$ cat src/rtl/tick_pkg.sv
// rtl/tick_pkg.sv - shared state type and default sizing for the tick scheduler
package tick_pkg;

  typedef enum logic [1:0] {
    IDLE  = 2'd0,
    RUN   = 2'd1,
    PAUSE = 2'd2
  } state_t;

  localparam int DIV_DEFAULT    = 25000000;
  localparam int NUM_CH_DEFAULT = 4;
  localparam int CH_W_DEFAULT   = 2;
  localparam int PER_W_DEFAULT  = 8;
  localparam int PRE_W_DEFAULT  = 25;

endpackage

$ cat src/rtl/tick_channel.sv
// rtl/tick_channel.sv - one periodic/one-shot channel counting base ticks
module tick_channel #(
  parameter int PER_W = 8
) (
  input  logic             clk,
  input  logic             rst_n,
  input  logic             clr,
  input  logic             cfg_we,
  input  logic [PER_W-1:0] cfg_period,
  input  logic             cfg_oneshot,
  input  logic             cfg_en,
  input  logic             tick_pulse,
  output logic             ch_tick,
  output logic             ch_active
);

  logic [PER_W-1:0] period;
  logic [PER_W-1:0] cnt;
  logic             oneshot;

  always_ff @(posedge clk or negedge rst_n) begin
    if (!rst_n) begin
      period    <= '0;
      cnt       <= '0;
      oneshot   <= 1'b0;
      ch_tick   <= 1'b0;
      ch_active <= 1'b0;
    end else begin
      ch_tick <= 1'b0;
      if (clr) begin
        cnt <= '0;
      end else if (cfg_we) begin
        period    <= cfg_period;
        oneshot   <= cfg_oneshot;
        cnt       <= '0;
        ch_active <= cfg_en && (cfg_period != '0);
      end else if (tick_pulse && ch_active) begin
        // cnt runs 0..period-1, firing on the last base tick of each period
        if (cnt == period - PER_W'(1)) begin
          cnt     <= '0;
          ch_tick <= 1'b1;
          if (oneshot) ch_active <= 1'b0;
        end else begin
          cnt <= cnt + PER_W'(1);
        end
      end
    end
  end

endmodule

$ cat src/rtl/tick_scheduler.sv
// rtl/tick_scheduler.sv - prescaler, run/pause FSM, square wave and channel bank
module tick_scheduler
  import tick_pkg::*;
#(
  parameter int NUM_CH = NUM_CH_DEFAULT,
  parameter int CH_W   = CH_W_DEFAULT,
  parameter int PER_W  = PER_W_DEFAULT,
  parameter int DIV    = DIV_DEFAULT,
  parameter int PRE_W  = PRE_W_DEFAULT
) (
  input  logic              clk,
  input  logic              rst_n,
  input  logic              run,
  input  logic              clr,
  input  logic              cfg_valid,
  output logic              cfg_ready,
  input  logic [CH_W-1:0]   cfg_ch,
  input  logic [PER_W-1:0]  cfg_period,
  input  logic              cfg_oneshot,
  input  logic              cfg_en,
  output logic              base_tick,
  output logic [NUM_CH-1:0] ch_tick,
  output logic [NUM_CH-1:0] ch_active,
  output logic              sq_out
);

  localparam logic [PRE_W-1:0] PRE_LAST = PRE_W'(DIV - 1);

  state_t           state;
  logic [PRE_W-1:0] pre_cnt;
  logic             tick_pulse;
  logic             cfg_acc;

  assign tick_pulse = (state == RUN) && (pre_cnt == PRE_LAST);
  // Holding off config during tick_pulse keeps channel writes and counts disjoint
  assign cfg_ready  = ~clr & ~tick_pulse;
  assign cfg_acc    = cfg_valid & cfg_ready;

  always_ff @(posedge clk or negedge rst_n) begin
    if (!rst_n) begin
      state     <= IDLE;
      pre_cnt   <= '0;
      base_tick <= 1'b0;
      sq_out    <= 1'b0;
    end else if (clr) begin
      state     <= IDLE;
      pre_cnt   <= '0;
      base_tick <= 1'b0;
      sq_out    <= 1'b0;
    end else begin
      base_tick <= tick_pulse;
      if (tick_pulse) sq_out <= ~sq_out;
      case (state)
        IDLE: begin
          pre_cnt <= '0;
          if (run) state <= RUN;
        end
        RUN: begin
          pre_cnt <= tick_pulse ? '0 : pre_cnt + PRE_W'(1);
          if (!run) state <= PAUSE;
        end
        PAUSE: begin
          if (run) state <= RUN;
        end
        default: state <= IDLE;
      endcase
    end
  end

  for (genvar i = 0; i < NUM_CH; i++) begin : g_ch
    localparam logic [CH_W-1:0] CH_ID = CH_W'(i);

    tick_channel #(
      .PER_W(PER_W)
    ) u_ch (
      .clk        (clk),
      .rst_n      (rst_n),
      .clr        (clr),
      .cfg_we     (cfg_acc && (cfg_ch == CH_ID)),
      .cfg_period (cfg_period),
      .cfg_oneshot(cfg_oneshot),
      .cfg_en     (cfg_en),
      .tick_pulse (tick_pulse),
      .ch_tick    (ch_tick[i]),
      .ch_active  (ch_active[i])
    );
  end

endmodule

$ cat config.mk
export PLATFORM = ihp-sg13g2
export DESIGN_NAME = tick_scheduler
export DESIGN_NICKNAME = d
export VERILOG_FILES = /design/src/rtl/tick_pkg.sv /design/src/rtl/tick_channel.sv /design/src/rtl/tick_scheduler.sv
export SDC_FILE = /design/constraint.sdc
export NUM_CORES = 1
export LEC_CHECK = 0
export ABC_AREA = 1
export BUFFER_PORTS_ARGS = -buffer_cell sg13g2_buf_2
export CAP_MARGIN = 10
export CORE_UTILIZATION = 61
export DETAILED_ROUTE_END_ITERATION = 10
export GPL_TIMING_DRIVEN = 0
export PLACE_DENSITY_LB_ADDON = 0.15
export SYNTH_ARGS = -nofsm -noshare
export SYNTH_HDL_FRONTEND = slang
export SYNTH_SLANG_ARGS = --single-unit
$ cat constraint.sdc
create_clock -name clk -period 1.79 [get_ports clk]
set_clock_uncertainty 0.2 [all_clocks]
set_input_delay 0.0895 -clock clk [delete_from_list [all_inputs] [get_ports clk]]
set_output_delay 0.0895 -clock clk [all_outputs]
set_load 0.05 [all_outputs]
Word-level counts from Yosys, hierarchy flattened

Cells that the tools add are included.

Word-level logic and storage cells: 149
Register bits: 105
Output and inout port bits: 11

Multiplexer cells: 58
Bitwise operators: 5
Equality and inequality tests: 12
Reductions and logical operators: 41
Add/subtract/negate cells: 9

Operator list:

| kind                                             | number |
|---|---|
| two-way mux 8 bit                                | 16 |
| two-way mux 25 bit                               | 2 |
| one-hot mux 25 bit (2 select lines)              | 1 |
| two-way mux 1 bit                                | 35 |
| adder 8 x 1 -> 8 bit, second input constant      | 4 |
| == test 8 bit                                    | 4 |
| subtractor 8 x 1 -> 8 bit, second input constant | 4 |
| nonzero test 2 bit                               | 13 |
| adder 25 x 1 -> 25 bit, second input constant    | 1 |
| == test 25 bit, second input constant            | 1 |
| AND reduction 4 bit                              | 4 |
| nonzero test 3 bit                               | 5 |
| logical AND 1 bit                                | 10 |
| AND reduction 2 bit                              | 5 |
| nonzero test 8 bit                               | 1 |
| == test 2 bit, second input constant             | 3 |
| two-way mux 2 bit                                | 3 |
| == test 2 x 1 -> 1 bit, second input constant    | 2 |
| zero test 2 bit                                  | 2 |
| one-hot mux 2 bit (2 select lines)               | 1 |
| != test 3 x 1 -> 1 bit, second input constant    | 1 |
| != test 3 bit, second input constant             | 1 |
| NOT 1 bit                                        | 3 |
| AND 1 bit                                        | 2 |
| OR reduction 2 bit                               | 1 |

Logic depth before layout (Yosys ltp)

Depth after elaboration: 8
Gate-level depth with buffers: 14

Cells and area by module

A second synthesis with hierarchy kept.

Cells, all modules: 741
Area total of the unflattened synthesis: 10577.9 um2

By module, submodules not included:

| module         | sequential area each (um2) | cells each | times used | area an instance (um2) |
|---|---|---|---|---|
| tick_channel   | 930.8                      | 136        | 4          | 1943.2 |
| tick_scheduler | 1420.7                     | 197        | 1          | 2805.0 |

Least setup slack after synthesis

No wires, ideal clock.

Path kind: register to register
From: register pre_cnt[1]
To: register pre_cnt[22]
Arrival time: 1.329 ns
Period minus slack after synthesis: 1.651 ns
Data required time: 1.468 ns
Library setup time: 0.122 ns
Cell stages (with the launch flop): 14
Path slack: 0.139 ns
Path through: dfrbpq_1 nand3_1 nor3_2 nand2_2 nor2_2 nand4_1 nor2_2 nand3_1 nor2b_2 nand2_2 nor2_2 nor2_1 o21ai_1 nand2_2

Longest elaborated chain between the ends: 5

Ends and longest elaborated chain:

| what                                                                           | RTL line             | text |
|---|---|---|
| start, declared                                                                | tick_scheduler.sv:30 | `logic [PRE_W-1:0] pre_cnt;` |
| start signal, assigned                                                         | tick_scheduler.sv:59 | `pre_cnt <= tick_pulse ? '0 : pre_cnt + PRE_W'(1);` |
| parallel branches: the longest is 2 deep, another holds adder 25 x 1 -> 25 bit | -                    |  |
| two-way mux 25 bit (*)                                                         | tick_scheduler.sv:59 |  |
| one-hot mux 25 bit (2 select lines) (*)                                        | tick_scheduler.sv:53 | `case (state)` |
| two-way mux 25 bit (*)                                                         | tick_scheduler.sv:45 | `end else if (clr) begin` |

Mark *: on every way between the ends.
A chain may end at the register's enable or synchronous reset.

Worst setup path after layout

From: register pre_cnt[7]
To: register g_ch[1].u_ch.cnt[5]

Longest elaborated chain between the ends: 8

Ends and longest elaborated chain:

| what                  | RTL line             | text |
|---|---|---|
| == test 25 bit (*)    | tick_scheduler.sv:34 | `assign tick_pulse = (state == RUN) && (pre_cnt == PRE_LAST);` |
| logical AND 1 bit (*) | tick_scheduler.sv:34 |  |
| NOT 1 bit             | tick_scheduler.sv:36 | `assign cfg_ready = ~clr & ~tick_pulse;` |
| AND 1 bit             | tick_scheduler.sv:36 |  |
| AND 1 bit             | tick_scheduler.sv:37 | `assign cfg_acc = cfg_valid & cfg_ready;` |
| logical AND 1 bit     | tick_scheduler.sv:79 | `.cfg_we (cfg_acc && (cfg_ch == CH_ID)),` |
| two-way mux 8 bit     | tick_channel.sv:32   | `end else if (cfg_we) begin` |
| two-way mux 8 bit     | tick_channel.sv:30   | `if (clr) begin` |
| end signal, assigned  | tick_channel.sv:44   | `cnt <= cnt + PER_W'(1);` |
| end, declared         | tick_channel.sv:18   | `logic [PER_W-1:0] cnt;` |

Mark *: on every way between the ends. The rest lies on a longest branch, timed or not.

==> metrics <==
Slew HR 0.8953; antenna fix cells 0; Tapcell Cnt 0; Finished Cell Area 12,760 sq um; Final Hold Vio Count 0; worst min path class in2async; Worst Max-Slew Pin Slew 0.2624 ns; max-fanout violation count 1; Fmax achieved 544.7 MHz; most frequent cell after synthesis nand2_1; Synth Net Count 719; Final Max Tran Viols 0; Setup Slack @ Placement -0.3360 ns; Reg2Reg Capture Point g_ch[1].u_ch.cnt[5]; FF-to-FF Start pre_cnt[7]; LEAKAGE 338.9 nW; Yosys top cell by area dfrbpq_1; internal power 4.409 mW; critical path required time 1.81 ns; critical path cell sequence nor4_2 > nand3_1 > nor4_2 > nand3_1 > buf_4 > nand3_1 > nor3_2 > buf_1 > nor2_2 > nand4_1 > nand2_1; Placeable Area 16,660 sq um; Metal3 WL 7.543 mm; GR Overflow Total 0; nets 884; placed cell area 10,870 sq um; Reg area 5155 sq um; Tmin final 1.836 ns; die area 27,330 sq um; RSZ-0062 raised after global routing yes; P per Cell Area 428.2 nW/um^2; pin count of the biggest net entering global routing 17; Seq cells post-synth 105; CP Data Arrival Time 1.86 ns; GRT Total Usage 0.09914; Vias/cell 6.033; CP most frequent cell nand3_1; Clock power frac 0.229; Post-synth top flop dfrbpq_1; Reg clk slew, reported paths 0.04 ns; wirelength, routed 20.00 mm; io pins 28; R2R Setup Slk -0.05 ns; post-DR wirelength/cell 22.93 um; vias in the first global route 5,000; Gate Count Post-Synth 702; Ys Warns 1; switching share of power 0.1933; Rows 34; violated checks max-fanout violations, negative setup slack; cell family with most CP delay simple AND/OR/NAND/NOR gates; worst setup margin -0.04598 ns; register share of total power 0.645; Switch Pwr 1.056 mW; clock latency on the worst-skew pair 0.34 ns; Synth area leaders dfrbpq_1, nand2_1, xnor2_1; Die W 165.3 um; First-pass DRT Iterations 4; Critical Path Start Type register; clock buffer depth 2; Post-synth top cells nand2_1, dfrbpq_1, inv_1, nor2_1, a21oi_1; crit path buf inv count 2; Vert. Die Dim 165.3 um; slowest stage delay, CP 0.21 ns; global-route wire length before repair 31.13 mm; Mapped Area 10,360 sq um; Crit Path Max Fanout 8; Multi-input gate area 4861 sq um; Tcrit/Tclk final 1.026; Num CTS Buffers 17; layout cell share with drive strength beyond 1 0.1984; remaining antenna violation count 0; Fin Hold WS 0.0009802 ns; status finished, violations left; worst vdd ir 0.005929 V; Avg Cell Area, Syn 14.76 sq um; Metal4 wire len 1.056 mm; gpl congestion 0.5350; Metal2 wire length 11.38 mm; Logic pwr share 0.125; Max-Cap Viols 0; Initial Util 0.6220; Port Buffers 26; via count 5,261; CTS tree done; Worst path slowest cell dfrbpq_1; CP endpoint kind register; # fillers 666; post-synth cell types 29; detailed router's first-iteration violation count 406; Clock Tree Root buf_4; HPWL Detailed 13.83 mm; initial antenna violation count 0; critical path class reg2reg; # setup viols final 17; sequential area share after synthesis 0.4965; area share of the largest cell type after synthesis 0.4965; DRC viols 0; CTS H-tree depth 4; Sink Count 105; Worst Reg-to-Reg Cells 11; area grow syn2layout 23.19%
how the worst max path moves through the flow:
stage,startpoint,end,slack [ns],depth (start not counted)
final,pre_cnt[7],g_ch[1].u_ch.cnt[5],-0.05,11
after global placement,pre_cnt[18],g_ch[2].u_ch.cnt[0],-0.15,12
after CTS,pre_cnt[19],g_ch[2].u_ch.cnt[1],-0.07,14
after detailed placement,pre_cnt[18],g_ch[3].u_ch.period[4],-0.34,13
after global routing,pre_cnt[24],g_ch[1].u_ch.cnt[5],-0.14,12
after floorplan,pre_cnt[1],pre_cnt[22],0.14,13
worst register-to-register path, stage by stage, from the launching register on:
cell	delay (ns)
dfrbpq_1	0.21
nor4_2	0.15
nand3_1	0.12
nor4_2	0.15
nand3_1	0.13
buf_4	0.12
nand3_1	0.10
nor3_2	0.10
buf_1	0.09
nor2_2	0.15
nand4_1	0.15
nand2_1	0.05
per-stage QoR:
stage | instances | power, mW | utilization | setup TNS, ns
after floorplan | 702 | 3.930 | - | 0
after global placement | 728 | 4.071 | 0.6362 | -6.039
after detailed placement | 766 | 4.114 | 0.6527 | -14.10
after CTS | 839 | 5.412 | 0.7251 | -0.8566
after global routing | 872 | 5.658 | 0.7662 | -5.007
final | 872 | 5.465 | 0.7662 | -0.5267
layer usage:
metal   share of wire  track usage  up-vias
Metal3           0.38       0.1379      186
Metal5        0.00075            0        -
Metal4          0.053    0.0008429        2
Metal2           0.57       0.2731     2364
Metal1              -            -     2709
state kept, by name (all words and copies together), names as in the netlist:
register / cells
g_ch.u_ch.period: 32
state: 2
g_ch.u_ch.ch_active: 4
g_ch.u_ch.oneshot: 4
base_tick: 1
sq_out: 1
g_ch.u_ch.ch_tick: 4
g_ch.u_ch.cnt: 32
pre_cnt: 25
kinds of logic after synthesis:
| group | count (synthesis) | share of synthesized area |
|---|---|---|
| XOR/XNOR | 56 | 0.07846 |
| buffers and inverters | 110 | 0.06410 |
| AND/OR/NAND/NOR | 321 | 0.2630 |
| flip-flops | 105 | 0.4965 |
| AO/OA/AOI/OAI | 110 | 0.09789 |
power by group through the flow:
stage          Clock [mW]  Combinational (mW)  Sequential (mW)
2_1_floorplan           0               0.407             3.52
3_3_place_gp            0               0.517             3.55
3_5_place_dp            0               0.561             3.55
4_1_cts              1.28               0.614             3.52
5_1_grt              1.36               0.755             3.54
6_report             1.25               0.684             3.53
layout make-up:
class	instances	area share
clock buffer	17	0.03071
timing repair buffer	147	0.1223
buffer	26	0.02246
sequential	105	0.4039
inverter	83	0.03682
clock inverter	7	0.002985
multi-input combinational	487	0.3809
repair_timing:
item,CTS,global route
resized for setup,45,84
endpoints found under the hold margin,51,0
pin swaps,19,39
hold buffers,18,0
setup buffers,31,43
setup endpoints to repair,81,86
placed cells by master (no fill, tap or decap), types with 25 or more instances in the layout:
| cell | instances |
|---|---|
| nand4_1 | 27 |
| o21ai_1 | 52 |
| buf_1 | 94 |
| a21oi_1 | 37 |
| dfrbpq_1 | 99 |
| nor2_1 | 55 |
| buf_8 | 27 |
| nand2_2 | 25 |
| buf_2 | 38 |
| nand3_1 | 33 |
| xnor2_1 | 44 |
| nand2_1 | 104 |
| inv_1 | 82 |
(Power assumes the default switching activity.)
